--- src/rtl/hazard_stall_ctrl_pkg.sv ---
// Shared decode-stage pipeline definitions: register address width, sequencer
// states, the NOP word used by flush/bubble consumers, and the control bundle.
package hazard_stall_ctrl_pkg;

  localparam int REG_AW = 3;

  // Encoding loaded into IF/ID on flush and into ID/EX on bubble.
  localparam logic [15:0] NOP_INSN = 16'h0000;

  typedef enum logic [1:0] {
    IDLE       = 2'd0,
    LOAD_STALL = 2'd1,
    INT_SEQ    = 2'd2
  } state_e;

  typedef struct packed {
    logic stall_fetch;
    logic stall_decode;
    logic flush_decode;
    logic bubble_exe;
    logic int_ack;
    logic int_active;
  } ctrl_t;

  function automatic int max2(input int a, input int b);
    return (a > b) ? a : b;
  endfunction

endpackage

--- src/rtl/hazard_stall_ctrl_cmp.sv ---
// Combinational load-use hazard compare: any used decode operand matching the
// destination of a load in EXE that writes back.
module hazard_cmp #(
  parameter int AW      = hazard_stall_ctrl_pkg::REG_AW,
  parameter int NUM_OPS = 2
) (
  input  logic [NUM_OPS-1:0][AW-1:0] op_reg,
  input  logic [NUM_OPS-1:0]         op_used,
  input  logic [AW-1:0]              ex_dest,
  input  logic                       ex_wb,
  input  logic                       ex_mem_read,
  output logic                       hazard
);

  logic [NUM_OPS-1:0] match;

  for (genvar i = 0; i < NUM_OPS; i++) begin : g_op
    assign match[i] = op_used[i] && (op_reg[i] == ex_dest);
  end

  assign hazard = ex_wb && ex_mem_read && (|match);

endmodule

--- src/rtl/hazard_stall_ctrl.sv ---
// Decode-stage sequencer: load-use stalls, taken-branch flush, multi-cycle
// interrupt entry, and a saturating stall-cycle counter for debug.
module hazard_stall_ctrl #(
  parameter int REG_AW     = hazard_stall_ctrl_pkg::REG_AW,
  parameter int LOAD_LAT   = 1,
  parameter int INT_CYCLES = 2,
  parameter int CNT_W      = 16
) (
  input  logic              clk,
  input  logic              rst,
  input  logic [REG_AW-1:0] dec_src,
  input  logic              dec_src_used,
  input  logic [REG_AW-1:0] dec_dst,
  input  logic              dec_dst_used,
  input  logic [REG_AW-1:0] ex_dest,
  input  logic              ex_wb,
  input  logic              ex_mem_read,
  input  logic              ex_branch_taken,
  input  logic              int_req,
  output logic              stall_fetch,
  output logic              stall_decode,
  output logic              flush_decode,
  output logic              bubble_exe,
  output logic              int_ack,
  output logic              int_active,
  output logic [CNT_W-1:0]  stall_count
);
  import hazard_stall_ctrl_pkg::*;

  localparam int CNT_MAX = max2(LOAD_LAT, INT_CYCLES);
  localparam int CW      = (CNT_MAX > 1) ? $clog2(CNT_MAX + 1) : 1;

  state_e           state_q, state_d;
  logic [CW-1:0]    cnt_q, cnt_d;
  logic [CNT_W-1:0] stall_count_q, stall_count_d;
  logic             hazard;
  ctrl_t            ctrl, ctrl_out;

  hazard_cmp #(.AW(REG_AW), .NUM_OPS(2)) u_hazard_cmp (
    .op_reg      ({dec_dst, dec_src}),
    .op_used     ({dec_dst_used, dec_src_used}),
    .ex_dest     (ex_dest),
    .ex_wb       (ex_wb),
    .ex_mem_read (ex_mem_read),
    .hazard      (hazard)
  );

  always_comb begin
    state_d = state_q;
    cnt_d   = cnt_q;
    ctrl    = '0;
    case (state_q)
      IDLE: begin
        if (ex_branch_taken) begin
          ctrl.flush_decode = 1'b1;
          ctrl.bubble_exe   = 1'b1;
        end else if (hazard) begin
          ctrl.stall_fetch  = 1'b1;
          ctrl.stall_decode = 1'b1;
          ctrl.bubble_exe   = 1'b1;
          if (LOAD_LAT > 1) begin
            state_d = LOAD_STALL;
            cnt_d   = CW'(LOAD_LAT - 1);
          end
        end else if (int_req) begin
          // IF/ID is flushed, so its stall stays low: flush wins.
          ctrl.stall_fetch  = 1'b1;
          ctrl.flush_decode = 1'b1;
          ctrl.int_active   = 1'b1;
          if (INT_CYCLES == 1) begin
            ctrl.int_ack = 1'b1;
          end else begin
            state_d = INT_SEQ;
            cnt_d   = CW'(INT_CYCLES - 1);
          end
        end
      end
      LOAD_STALL: begin
        if (ex_branch_taken) begin
          ctrl.flush_decode = 1'b1;
          ctrl.bubble_exe   = 1'b1;
          state_d           = IDLE;
          cnt_d             = '0;
        end else begin
          ctrl.stall_fetch  = 1'b1;
          ctrl.stall_decode = 1'b1;
          ctrl.bubble_exe   = 1'b1;
          cnt_d             = cnt_q - CW'(1);
          if (cnt_q == CW'(1)) state_d = IDLE;
        end
      end
      INT_SEQ: begin
        // EXE only carries bubbles here, so branch and hazard are ignored.
        ctrl.stall_fetch  = 1'b1;
        ctrl.flush_decode = 1'b1;
        ctrl.int_active   = 1'b1;
        cnt_d             = cnt_q - CW'(1);
        if (cnt_q == CW'(1)) begin
          ctrl.int_ack = 1'b1;
          state_d      = IDLE;
        end
      end
      default: begin
        state_d = IDLE;
        cnt_d   = '0;
      end
    endcase
  end

  always_comb begin
    stall_count_d = stall_count_q;
    if (ctrl.stall_fetch && !(&stall_count_q)) stall_count_d = stall_count_q + CNT_W'(1);
  end

  always_ff @(posedge clk or posedge rst) begin
    if (rst) begin
      state_q       <= IDLE;
      cnt_q         <= '0;
      stall_count_q <= '0;
    end else begin
      state_q       <= state_d;
      cnt_q         <= cnt_d;
      stall_count_q <= stall_count_d;
    end
  end

  // Outputs are combinational, so they are forced low for the whole reset.
  assign ctrl_out     = rst ? '0 : ctrl;
  assign stall_fetch  = ctrl_out.stall_fetch;
  assign stall_decode = ctrl_out.stall_decode;
  assign flush_decode = ctrl_out.flush_decode;
  assign bubble_exe   = ctrl_out.bubble_exe;
  assign int_ack      = ctrl_out.int_ack;
  assign int_active   = ctrl_out.int_active;
  assign stall_count  = stall_count_q;

endmodule

--- config.mk ---
export PLATFORM = asap7
export DESIGN_NAME = hazard_stall_ctrl
export DESIGN_NICKNAME = d
export VERILOG_FILES = /design/src/rtl/hazard_stall_ctrl_pkg.sv /design/src/rtl/hazard_stall_ctrl_cmp.sv /design/src/rtl/hazard_stall_ctrl.sv
export SDC_FILE = /design/constraint.sdc
export NUM_CORES = 1
export LEC_CHECK = 0
export ABC_AREA = 1
export BUFFER_PORTS_ARGS = -buffer_cell BUFx2_ASAP7_75t_R
export CORE_ASPECT_RATIO = 0.9
export CORE_MARGIN = 1
export CORE_UTILIZATION = 42
export CORNER = TC
export CTS_CLUSTER_DIAMETER = 8
export CTS_CLUSTER_SIZE = 16
export DETAILED_ROUTE_END_ITERATION = 16
export HOLD_SLACK_MARGIN = 3.0
export PLACE_DENSITY = 0.66
export SLEW_MARGIN = 25
export SYNTH_ARGS = -nofsm -noshare
export SYNTH_HDL_FRONTEND = slang
export SYNTH_SLANG_ARGS = --single-unit
--- constraint.sdc ---
# times in ps, capacitances in fF
create_clock -name clk -period 940 [get_ports clk]
set_input_delay 282 -clock clk [delete_from_list [all_inputs] [get_ports clk]]
set_output_delay 282 -clock clk [all_outputs]
set_load 3 [all_outputs]
Word-level counts from Yosys, hierarchy flattened
Index checks and enable logic that the tools add are counted.
{ "word_totals": {"reg_bits": 20, "input_bits": 17, "out_inout_bits": 22, "wordCells": 51} }
{ "classes": {"addsub": 2, "eq_ne": 8, "mux": 28, "n_reduce_logical": 10} }
{ "op_table": {"columns": ["op", "n"], "rows": [
  ["$mux W2", 12],
  ["$add A16 B1 Y16 const B", 1],
  ["$reduce_and A16 Y1", 1],
  ["$pmux W2 S3", 2],
  ["$mux W1", 8],
  ["$eq A3 B3 Y1", 2],
  ["$mux W6", 1],
  ["$ne A2 B2 Y1 const B", 3],
  ["$pmux W1 S2", 3],
  ["$pmux W1 S3", 2],
  ["$logic_and A1 B1 Y1", 5],
  ["$eq A2 B1 Y1 const B", 2],
  ["$reduce_and A3 Y1", 1],
  ["$eq A2 B2 Y1 const B", 1],
  ["$logic_not A2 Y1", 1],
  ["$reduce_or A2 Y1", 1],
  ["$sub A2 B1 Y2 const B", 1],
  ["$logic_not A1 Y1", 1]
]} }

Depth between registers and ports, before layout
Gate-level depths: netlist (run 1).
{ "logic_depth": {"ltp_word": 8, "depth_mapped": 11, "ltp_nobuf": 10} }

Modules after synthesis
From an unflattened synthesis (run 1), not the netlist that was laid out.
{ "hier_totals": {"hier_cells": 185, "hier_area_um2": 23.605} }
{ "by_module_without_submodules": {"columns": ["module", "n_inst", "cells_each", "area_each_um2", "seq_area_each_um2"], "rows": [
  ["hazard_stall_ctrl", 1, 169, 21.739, 7.582],
  ["hazard_cmp", 1, 16, 1.866, 0.000]
]} }

Worst setup path before layout (run 1)
OpenSTA, ideal clock, no wires.
{ "synth_path": {"kind": "input -> output", "startpoint": "in rst", "endpoint": "out flush_decode", "t_arrival_ps": 429.5, "t_required_ps": 658.0, "setup_slack_ps": 228.5, "path_stages": 3, "n_path_buf": 0, "path_cell_list": "INVx1 AND3x1 AO21x1"} }
{ "synth_via": {"elab_chain_len": 1} }
{ "synth_lines": {"columns": ["element", "line", "rtl"], "rows": [
  ["start: declaration", "hazard_stall_ctrl.sv:10", "input logic rst,"],
  ["$mux W6", "hazard_stall_ctrl.sv:128", "assign ctrl_out = rst ? '0 : ctrl;"],
  ["end: declaration", "hazard_stall_ctrl.sv:22", "output logic flush_decode,"]
]} }
Every way passes these cells.

Worst setup path in the final report (run 1)
{ "layout_path": {"startpoint": "in ex_dest[1]", "endpoint": "out int_active"} }
{ "layout_via": {"elab_chain_len": 8, "elab_cells_between_ends": 10, "classes_between": "eq/ne (2); mux (4); reduce/logical (4)"} }
{ "layout_lines": {"columns": ["element", "line", "rtl"], "rows": [
  ["start: declaration", "hazard_stall_ctrl.sv:15", "input logic [REG_AW-1:0] ex_dest,"],
  ["$eq A3 B3 Y1", "hazard_stall_ctrl_cmp.sv:18", "assign match[i] = op_used[i] && (op_reg[i] == ex_dest);"],
  ["$logic_and A1 B1 Y1", "hazard_stall_ctrl_cmp.sv:18", null],
  ["$reduce_or A2 Y1 (*)", "hazard_stall_ctrl_cmp.sv:21", "assign hazard = ex_wb && ex_mem_read && (|match);"],
  ["$logic_and A1 B1 Y1 (*)", "hazard_stall_ctrl_cmp.sv:21", null],
  ["$mux W1 (*)", "hazard_stall_ctrl.sv:57", "end else if (hazard) begin"],
  ["$mux W1 (*)", "hazard_stall_ctrl.sv:54", "if (ex_branch_taken) begin"],
  ["$pmux W1 S2 (*)", "hazard_stall_ctrl.sv:52", "case (state_q)"],
  ["$mux W6 (*)", "hazard_stall_ctrl.sv:128", null],
  ["end: declaration", "hazard_stall_ctrl.sv:25", "output logic int_active,"]
]} }
Every way passes the cells marked *; elsewhere a longest branch is shown, timed or not.

==> reports/results.ini, run 1 <==
[clocking]
cts_tree=built
cts-root-buf=BUFx2
postCtsResizedCells=0
holdBufCountCts=0
htreeDepth=1
clk_pin_slew_ps=34
cts.sinks=20
clock_latency_ps=47
cts_buffer_depth=2
cts_setup_buffers=0
cts_buffers=3

[critical_path]
crit_start=ex_dest[1]
worstReg2RegStart=state_q[0]$_DFFE_PP0P_
slowest_delay_ps=36
worstSetupStartpointType=input pin
crit_buf_inv=2
crit_fanout=3
critical_path_required_ps=658
slowest_stage=XNOR2x2
critical_path_class=input pin to primary output
endpoint_kind=primary output
cpLargestDelayFamily=simple AND/OR/NAND/NOR gates
path_cells=BUFx2, XNOR2x2, NAND2x1, NOR2x1, OAI21x1, AOI21x1, NOR2x1, AND2x2, BUFx2
arrival_ps=470

[sta]
final.setup.tns_ps=0
rsz0062_at_grt=no
finalHoldViolCount=0
finalMaxSlewViolations=0
period_share_pct=80.01
max_slew_margin_pct=32.02
tightest_slew_ps=217.5
finClkSkew_ps=4.931
finalCriticalPeriod_ps=752.1
setup_viol=0
fmax_mhz=1330

[detailed_routing]
avgRoutedWirePerCell_um=1.407
routedLengthm2_um=151
drc=0
routed-via-count=1517
drt_iter0_markers=31
dr.pass1.iters=3
vias_per_cell=5.619
wl_um=380
ant_nets=0
route.m4.wl_um=29
wl_m3_um=176

[finish]
multi_input_area_um2=13.11
finalNetCount=238
drive_gt1_share_pct=37.27
diodes=0
fillerInstances=303
syn_to_final_growth_pct=22.78
register_area_um2=7.582

[synth]
ys_ff_latch=20
synth.area.top_cells=DFFASRHQNx1 34%, NAND3x1 10%, OAI21x1 8.3%
yosysMostFrequentCell=INVx1
synth_common_cells=27 x INVx1, 20 x DFFASRHQNx1, 16 x OAI21x1
synth_compound_area_share_pct=14.21
synth_top_area_share_pct=33.74
synth_adder_area_share_pct=0
yosysUniqueCellTypes=26
synth_async_sr_flop_share_pct=100.0
ys.flop_type=DFFASRHQNx1
synth-xor-area-share_pct=12.13
synth_simple_gate_area_share_pct=31.99
synth.avg_cell_area_um2=0.1396
syn_inst=161
synth_comb_area_leader=simple AND/OR/NAND/NOR gates
synth-seq-area-share_pct=33.74
ys_warn_count=1
synth.cell_area_um2=22.47
yosysTopAreaCell=DFFASRHQNx1

[power_and_ir_drop]
p_int_uw=59.90
swShare_pct=50.64
switchingPower_uw=61.46
fin_total_pwr_uw=121.4
p_seq_share_pct=29.8
powerDensity_nw_per_um2=4400
comb_power_share_pct=60.6
p_clk_share_pct=9.6
leakagePower_nw=19.42
ir_worst_vdd_mv=0.9846

[floorplan]
core_region_area_um2=51.76
die_x_um=9.709
start_util_pct=43.41
io_pins=39
dieArea_um2=86.78
die_h_um=8.938
rows=25

[grt]
grtUsageTotal_pct=5.640
grt_first_pass_wirelength_um=637
grt_pass1_vias=1457
grt_overflow=0
grt_max_degree=25

[worst_hold_path]
hp-class=flip-flop to flip-flop
hold_start=stall_count[14]$_DFFE_PP0P_

[outcome]
status=finished, final reports clean

[placement]
hpwl_um=297.9
portBuffers=38
routabilityCongestion=0.5142

[job]
drv_cap=0

==> power by group through the flow <==
stage | combinational (mW) | clock, mW | sequential [mW]
after floorplan | 0.0645 | 0 | 0.0361
after global placement | 0.0739 | 0 | 0.0369
after detailed placement | 0.0741 | 0 | 0.0370
after CTS | 0.0742 | 0.0121 | 0.0363
after global routing | 0.0772 | 0.0130 | 0.0369
final | 0.0735 | 0.0117 | 0.0362
==> registers in the layout (all words and copies together), names as in the netlist <==
register	count
stall_count	16
cnt_q	2
state_q	2
==> stage by stage <==
stage	cell area, um^2	instances	setup slack, ps	util, %	hold WS (ps)
after floorplan	23.30	180	228.5	-	55.23
after CTS	27.59	270	186.7	53.30	56.02
after detailed placement	27.29	266	187.9	52.73	57.87
after global routing	27.59	270	181.4	53.30	57.66
final	27.59	270	187.9	53.30	56.29
after global placement	27.29	266	188.0	52.73	56.99
==> layout by cell type, fill, tap and decap left out, drive strengths merged <==
cell	count
XOR2	11
AND5	1
AND2	8
NAND2	15
AND4	1
BUF	42
DFFASRHQN	20
INV	32
OA21	3
OR3	2
XNOR2	6
NOR3	2
OAI21	16
AO21	6
OR2	1
NOR2	9
AND3	5
AOI21	2
OA211	1
AOI22	1
TIEHI	20
NAND3	16
==> kinds of logic after synthesis <==
group | Yosys count
and+or+nand+nor | 60
buffers and inverters | 34
AOI/OAI and AO/OA | 29
DFF | 20
xor gates and xnor gates | 17
other | 1
==> worst paths after layout <==
path                       slack (ps)  depth (start not counted)                           to
min in group asynchronous         267                          3       state_q[1]$_DFFE_PP0P_
max in group asynchronous         644                          3   stall_count[8]$_DFFE_PP0P_
max                               188                          9                   int_active
max reg2reg                       522                          9   stall_count[7]$_DFFE_PP0P_
min reg2reg                        56                          1  stall_count[14]$_DFFE_PP0P_
min                                56                          1  stall_count[14]$_DFFE_PP0P_
==> final cells by class <==
cell class	instances	share of cell area (%)
Multi-Input combinational cell	106	47.52
Sequential cell	20	27.48
Timing Repair Buffer	39	10.36
Tap cell	50	5.285
Inverter	31	5.127
Tie cell	20	3.171
Clock buffer	3	0.7928
Clock inverter	1	0.2643
==> per-layer routing <==
metal  part of all wire [%]  up-vias  track usage, %
M6                        0        0               0
M7                        0        -               0
M5                      5.8        0           2.314
M2                       40      812           12.28
M4                      7.6       28           2.152
M1                        -      603               -
M3                       46       74           10.81
Note: power is estimated with default switching activity, not from simulation.
==> run 2: changes to the inputs <==
- ABC_AREA: 1 -> 0
- clock period: 940 -> 716 ps (I/O delays scaled with it)
==> run 2 against run 1 <==
Die area shrank 7.6%. Flip-flop and latch count stayed put. Routed wire length down 0.79%. Core utilization rose by 0.69 points. Global-route usage increased by 0.29 points.
==> reports/results.ini, run 2 <==
[critical_path]
crit_top_cell=BUFx2
crit_fanout=5  ; was 3
arrival_ps=409  ; was 470 ps
slowest_stage=OR4x1  ; was XNOR2x2
critical_path_required_ps=501  ; was 658 ps
r2r_cells=5  ; was 9
crit_end=int_active  ; unchanged
slowest_delay_ps=40  ; was 36 ps
worstReg2RegStart=stall_count[0]$_DFFE_PP0P_  ; was state_q[0]$_DFFE_PP0P_
worstSetupStartpointType=input pin  ; unchanged
endpoint_kind=primary output  ; unchanged
crit_start=ex_dest[1]  ; unchanged
reg2reg_to=stall_count[13]$_DFFE_PP0P_  ; was stall_count[7]$_DFFE_PP0P_
path_cells=BUFx2, XOR2x2, OR4x1, AO21x1, AND4x1, OA21x2, BUFx2  ; was BUFx2, XNOR2x2, NAND2x1, NOR2x1, OAI21x1, AOI21x1, NOR2x1, AND2x2, BUFx2
rrSetupSlack_ps=392  ; was 522 ps
critical_path_class=input pin to primary output  ; unchanged

[synth]
ys_ff_latch=20  ; unchanged
ys.flop_type=DFFASRHQNx1  ; unchanged
yosysTopAreaCell=DFFASRHQNx1  ; unchanged
yosysMostFrequentCell=INVx1  ; unchanged
synth.avg_cell_area_um2=0.1381  ; was 0.1396 um^2
yosysUniqueCellTypes=28  ; was 26
ys_warn_count=1  ; unchanged
synth_top_area_share_pct=37.36  ; was 33.74%
synth_common_cells=23 x INVx1, 20 x DFFASRHQNx1, 15 x AO21x1  ; was 27 x INVx1, 20 x DFFASRHQNx1, 16 x OAI21x1
synth-seq-area-share_pct=37.36  ; was 33.74%
synth.cell_area_um2=20.30  ; was 22.47 um^2
synth_async_sr_flop_share_pct=100.0  ; unchanged
synth.area.top_cells=DFFASRHQNx1 37%, AO21x1 6.5%, XNOR2x2 6.3%  ; was DFFASRHQNx1 34%, NAND3x1 10%, OAI21x1 8.3%
syn_inst=147  ; was 161

[clocking]
cts-root-buf=BUFx2  ; unchanged
clock_latency_ps=48  ; was 47 ps
holdBufCountCts=0  ; unchanged
cts_setup_buffers=0  ; unchanged
cts_buffers=3  ; unchanged
postCtsResizedCells=0  ; unchanged
cts_buffer_depth=2  ; unchanged
clk_pin_slew_ps=34  ; about the same
cts_tree=built  ; unchanged
htreeDepth=1  ; unchanged
cts.sinks=20  ; unchanged

[detailed_routing]
dr.pass1.iters=2  ; was 3
wl_um=377  ; was 380 um
avgRoutedWirePerCell_um=1.484  ; was 1.407 um
drc=0  ; unchanged
drt_iter0_markers=19  ; was 31
vias_per_cell=5.890  ; was 5.619
ant_nets=0  ; unchanged
routed-via-count=1496  ; was 1517

[placement]
portBuffers=38  ; unchanged
hpwl_um=301.2  ; was 297.9 um
place_inst=250  ; was 266
routabilityCongestion=0.5080  ; was 0.5142

[sta]
max_slew_margin_pct=75.31  ; was 32.02%
fmax_mhz=1604
setup_viol=0  ; unchanged
finalHoldViolCount=0  ; unchanged
tightest_slew_ps=79.00  ; was 217.5 ps
holdWs_ps=63.82  ; was 56.29 ps
finClkSkew_ps=5.224  ; was 4.931 ps
rsz0062_at_grt=no  ; unchanged
period_share_pct=87.06
finalCriticalPeriod_ps=623.4
finalMaxSlewViolations=0  ; unchanged
final.setup.tns_ps=0  ; unchanged

[floorplan]
start_util_pct=42.96  ; was 43.41%
dieArea_um2=80.16  ; was 86.78 um^2
die_h_um=8.594  ; was 8.938 um
core_region_area_um2=47.24  ; was 51.76 um^2
rows=24  ; was 25
die_x_um=9.327  ; was 9.709 um
io_pins=39  ; unchanged

[worst_hold_path]
hp-class=flip-flop to flip-flop  ; unchanged
hold-path-cell-count=1  ; unchanged

[finish]
diodes=0  ; unchanged
final_cell_mix=41 x BUFx2, 23 x INVx1, 20 x DFFASRHQNx1, 20 x TIEHIx1, 15 x AO21x1  ; was 41 x BUFx2, 27 x INVx1, 20 x DFFASRHQNx1, 20 x TIEHIx1, 16 x OAI21x1
finalNonFillerCells=254  ; was 270
drive_gt1_share_pct=39.32  ; was 37.27%
finalNetCount=224  ; was 238
syn_to_final_growth_pct=25.65  ; was 22.78%
largest_reg_flops=16  ; unchanged
layout_commonest_cell=BUFx2  ; unchanged

[grt]
grtUsageTotal_pct=5.928  ; was 5.640%
grt_first_pass_wirelength_um=631  ; was 637 um
grt_overflow=0  ; unchanged
grt_max_degree=21  ; was 25
grt_pass1_vias=1460  ; was 1457

[job]
drv_cap=0  ; unchanged

[power_and_ir_drop]
ir_worst_vdd_mv=1.100  ; was 0.9846 mV
powerDensity_nw_per_um2=5747  ; was 4400 nW/um^2
leakagePower_nw=18.22  ; was 19.42 nW

[outcome]
status=finished, final reports clean  ; unchanged

==> run 2: cell types whose count changed after synthesis, sizes merged, moves of 6 or more <==
| cell | before | now |
|---|---|---|
| AO21 | 6 | 15 |
| OR4 | 0 | 6 |
| INV | 31 | 23 |
| OAI21 | 16 | 2 |
| AOI211 | 0 | 6 |
| NAND2 | 15 | 6 |
| NAND3 | 16 | 2 |
==> run 2: cell type report <==
cell class | count | area [um^2]
tap | 48 | 1.400
sequential | 20 | 7.582
fill | 261 | 21.74
multi-input combinational | 98 | 11.21
inverter | 23 | 1.006
timing repair buffer | 41 | 3.033
clock buffer | 4 | 0.3937
tie | 20 | 0.8748
==> run 2: cell families after synthesis <==
group / after synthesis / synth area share (%)
other: 1 / 0.2155
buffers and inverters: 28 / 7.184
flip-flops: 20 / 37.36
AO/OA/AOI/OAI: 39 / 22.05
XOR/XNOR: 15 / 11.85
AND/OR/NAND/NOR: 44 / 21.34
==> run 2: worst min path at each step <==
stage / from / endpoint / slack, ps
CTS: cnt_q[1]$_DFFE_PP0P_ / cnt_q[1]$_DFFE_PP0P_ / 65
finish: cnt_q[1]$_DFFE_PP0P_ / cnt_q[1]$_DFFE_PP0P_ / 64
detailed placement: cnt_q[1]$_DFFE_PP0P_ / cnt_q[1]$_DFFE_PP0P_ / 65
global placement: stall_count[7]$_DFFE_PP0P_ / stall_count[7]$_DFFE_PP0P_ / 64
floorplan: cnt_q[1]$_DFFE_PP0P_ / cnt_q[1]$_DFFE_PP0P_ / 61
global route: cnt_q[1]$_DFFE_PP0P_ / cnt_q[1]$_DFFE_PP0P_ / 66
==> run 2: power breakdown <==
group	internal [mW]	switching (mW)
combinational	0.0391	0.0374
sequential	0.0398	0.0108
clock	0.00901	0.0104
total	0.0879	0.0586
==> run 2: routing by layer <==
| layer | routed length [um] | global-route usage (%) | vias to the layer above |
|---|---|---|---|
| M6 | 0 | 0 | 0 |
| M5 | 14 | 2.306 | 0 |
| M7 | 0 | 0 | - |
| M3 | 183 | 11.78 | 82 |
| M4 | 35 | 1.892 | 22 |
| M2 | 143 | 12.86 | 795 |
| M1 | - | - | 597 |
==> run 2: metrics by stage <==
step                      utilization, %  worst slack (ps)  power [mW]  instance area [um^2]
after floorplan                        -             87.45      0.1126                 21.13
after global placement             53.15             94.00      0.1276                 25.11
after detailed placement           53.15             92.66      0.1286                 25.11
after CTS                          53.98             92.65      0.1475                 25.50
after global routing               53.98             85.29      0.1519                 25.50
final                              53.98             92.62      0.1465                 25.50
==> run 2: critical path: cells and delay by family <==
kind	cells	cell delay, ps
xor gates and xnor gates	1	26
buffers and inverters	2	41
and+or+nand+nor	2	67
AOI/OAI and AO/OA	2	59
==> run 3: changes to the inputs <==
- PLACE_DENSITY: 0.66 -> 0.67
- SYNTH_HIERARCHICAL: not set -> 1
- SYNTH_MINIMUM_KEEP_SIZE: not set -> 0
==> run 3 against run 2 <==
Global-route usage is 0.068 points higher. Largest cell class unchanged. Non-clock buffer count is 2 lower. Design area is 9.0% lower. Clock-buffer cell count is 1 lower. Synthesized area is 11% lower. Sequential share of layout area is 2.9 points higher. Routed wire length is 12% lower. Synthesized cell count is 12% lower. Clock power is 19% lower.
==> reports/results.ini, run 3 <==
[critical_path]
critical_path_required_ps=501  ; about the same
critical_path_class=input pin to primary output  ; unchanged
endpoint_kind=primary output  ; unchanged
worstSetupStartpointType=input pin  ; unchanged
arrival_ps=425  ; was 409 ps
crit_fanout=5  ; unchanged
r2r_cells=5  ; unchanged
rrSetupSlack_ps=419  ; was 392 ps
reg2reg_to=stall_count[2]$_DFFE_PP0P_  ; was stall_count[13]$_DFFE_PP0P_
worstReg2RegStart=stall_count[9]$_DFFE_PP0P_  ; was stall_count[0]$_DFFE_PP0P_

[grt]
grt_first_pass_wirelength_um=562  ; was 631 um
grtUsageTotal_pct=5.996  ; was 5.928%
grt_overflow=0  ; unchanged
grt_max_degree=16  ; was 21
grt_pass1_vias=1344  ; was 1460

[synth]
synth_top_area_share_pct=41.83  ; was 37.36%
synth_common_cells=26 x INVx1, 20 x DFFASRHQNx1, 14 x XNOR2x2  ; was 23 x INVx1, 20 x DFFASRHQNx1, 15 x AO21x1
ys.flop_type=DFFASRHQNx1  ; unchanged
ys_ff_latch=20  ; unchanged
yosysMostFrequentCell=INVx1  ; unchanged
yosysUniqueCellTypes=25  ; was 28
synth-seq-area-share_pct=41.83  ; was 37.36%
synth.area.top_cells=DFFASRHQNx1 42%, XNOR2x2 12%, INVx1 6.3%  ; was DFFASRHQNx1 37%, AO21x1 6.5%, XNOR2x2 6.3%
syn_inst=129  ; was 147
synth.cell_area_um2=18.12  ; was 20.30 um^2
synth.avg_cell_area_um2=0.1405  ; was 0.1381 um^2
yosysTopAreaCell=DFFASRHQNx1  ; unchanged
synth_async_sr_flop_share_pct=100.0  ; unchanged
ys_warn_count=33  ; was 1

[job]
drv_cap=0  ; unchanged

[sta]
rsz0062_at_grt=no  ; unchanged
final.setup.tns_ps=0  ; unchanged
max_slew_margin_pct=73.00  ; was 75.31%
finClkSkew_ps=3.740  ; was 5.224 ps
finalMaxSlewViolations=0  ; unchanged
period_share_pct=89.42  ; was 87.06%
finalCriticalPeriod_ps=640.2  ; was 623.4 ps
finalHoldViolCount=0  ; unchanged
fmax_mhz=1562  ; was 1604 MHz
setup_viol=0  ; unchanged
tightest_slew_ps=86.40  ; was 79.00 ps

[finish]
final_cell_mix=41 x BUFx2, 26 x INVx1, 20 x DFFASRHQNx1, 20 x TIEHIx1, 14 x XNOR2x2  ; was 41 x BUFx2, 23 x INVx1, 20 x DFFASRHQNx1, 20 x TIEHIx1, 15 x AO21x1
syn_to_final_growth_pct=28.08  ; was 25.65%
diodes=0  ; unchanged
finalNetCount=207  ; was 224
layout_commonest_cell=BUFx2  ; unchanged
largest_reg_flops=16  ; unchanged
drive_gt1_share_pct=39.15  ; was 39.32%

[detailed_routing]
wl_um=330  ; was 377 um
drc=0  ; unchanged
vias_per_cell=5.502  ; was 5.890
drt_iter0_markers=21  ; was 19
ant_nets=0  ; unchanged
routed-via-count=1282  ; was 1496
avgRoutedWirePerCell_um=1.416  ; was 1.484 um
dr.pass1.iters=2  ; unchanged

[clocking]
cts.sinks=20  ; unchanged
cts-root-buf=BUFx2  ; unchanged
cts_tree=built  ; unchanged
postCtsResizedCells=0  ; unchanged
holdBufCountCts=0  ; unchanged
clock_latency_ps=47  ; was 48 ps
htreeDepth=1  ; unchanged
cts_buffers=3  ; unchanged
cts_setup_buffers=0  ; unchanged
clk_pin_slew_ps=36  ; was 34 ps
cts_buffer_depth=2  ; unchanged

[floorplan]
dieArea_um2=73.46  ; was 80.16 um^2
io_pins=39  ; unchanged
die_x_um=8.924  ; was 9.327 um
start_util_pct=44.49  ; was 42.96%
core_region_area_um2=40.74  ; was 47.24 um^2
rows=22  ; was 24
die_h_um=8.232  ; was 8.594 um

[outcome]
status=finished, final reports clean  ; unchanged

[placement]
portBuffers=38  ; unchanged
hpwl_um=276.1  ; was 301.2 um
routabilityCongestion=0.5020  ; was 0.5080

[power_and_ir_drop]
fin_total_pwr_uw=134.5  ; was 146.5 uW
leakagePower_nw=16.70  ; was 18.22 nW
ir_worst_vdd_mv=2.419  ; was 1.100 mV
powerDensity_nw_per_um2=5796  ; was 5747 nW/um^2

[worst_hold_path]
hp-class=flip-flop to flip-flop  ; unchanged
hold_start=stall_count[14]$_DFFE_PP0P_  ; was cnt_q[1]$_DFFE_PP0P_
holdPathEnd=stall_count[15]$_DFFE_PP0P_  ; was cnt_q[1]$_DFFE_PP0P_
hold-path-cell-count=1  ; unchanged

-- run 3: per-stage QoR --
stage                     util, %  instance area, um^2  worst slack [ps]  cells  hold WS [ps]
after floorplan                 -                18.95             116.4    148         56.54
after global placement      56.26                22.92             77.77    229         58.56
after detailed placement    56.26                22.92             75.69    229         62.57
after CTS                   56.98                23.21             74.66    233         57.95
after global routing        56.98                23.21             70.07    233         61.48
final                       56.98                23.21             75.77    233         57.87
-- run 3: worst max-delay path by stage --
stage | startpoint | endpoint | slack (ps) | cells after the start
floorplan | ex_dest[1] | stall_fetch | 116 | 5
global placement | ex_dest[1] | stall_fetch | 78 | 7
detailed placement | ex_dest[1] | stall_fetch | 76 | 7
CTS | ex_dest[1] | stall_fetch | 75 | 7
global route | ex_dest[2] | stall_fetch | 70 | 7
finish | ex_dest[1] | stall_fetch | 76 | 7
-- run 3: cell families after synthesis --
family                    Yosys count  share of synthesized area [%]
and+or+nand+nor                    47                          25.34
buffers and inverters              28                          7.241
DFF                                20                          41.83
xor gates and xnor gates           17                          15.29
AOI/OAI and AO/OA                  16                          10.06
other                               1                         0.2414
-- run 3: worst max-delay path, cell delays in order --
cell and delay [ps]:
BUFx2 17, XNOR2x2 35, AND4x1 17, OA211x2 32
OR4x1 59, AND3x1 26, BUFx2 23
-- run 3: where the power goes --
part,switching (mW),internal [mW]
Combinational,0.0348,0.0319
Clock,0.0108,0.00494
Sequential,0.0107,0.0415
-- run 3: layout make-up --
class,count,area [um^2]
multi-input combinational,80,9.185
timing repair buffer,39,2.858
inverter,26,1.137
tap,44,1.283
clock buffer,3,0.2187
clock inverter,1,0.07290
tie,20,0.8748
fill,245,17.53
sequential,20,7.582
-- run 3: layer usage --
layer / GRT usage, % / up-vias / routed length (um)
M1: - / 516 / -
M2: 12.12 / 681 / 118
M3: 11.38 / 68 / 156
M4: 3.645 / 17 / 41
M5: 2.478 / 0 / 14
M6: 0 / 0 / 0
M7: 0 / - / 0
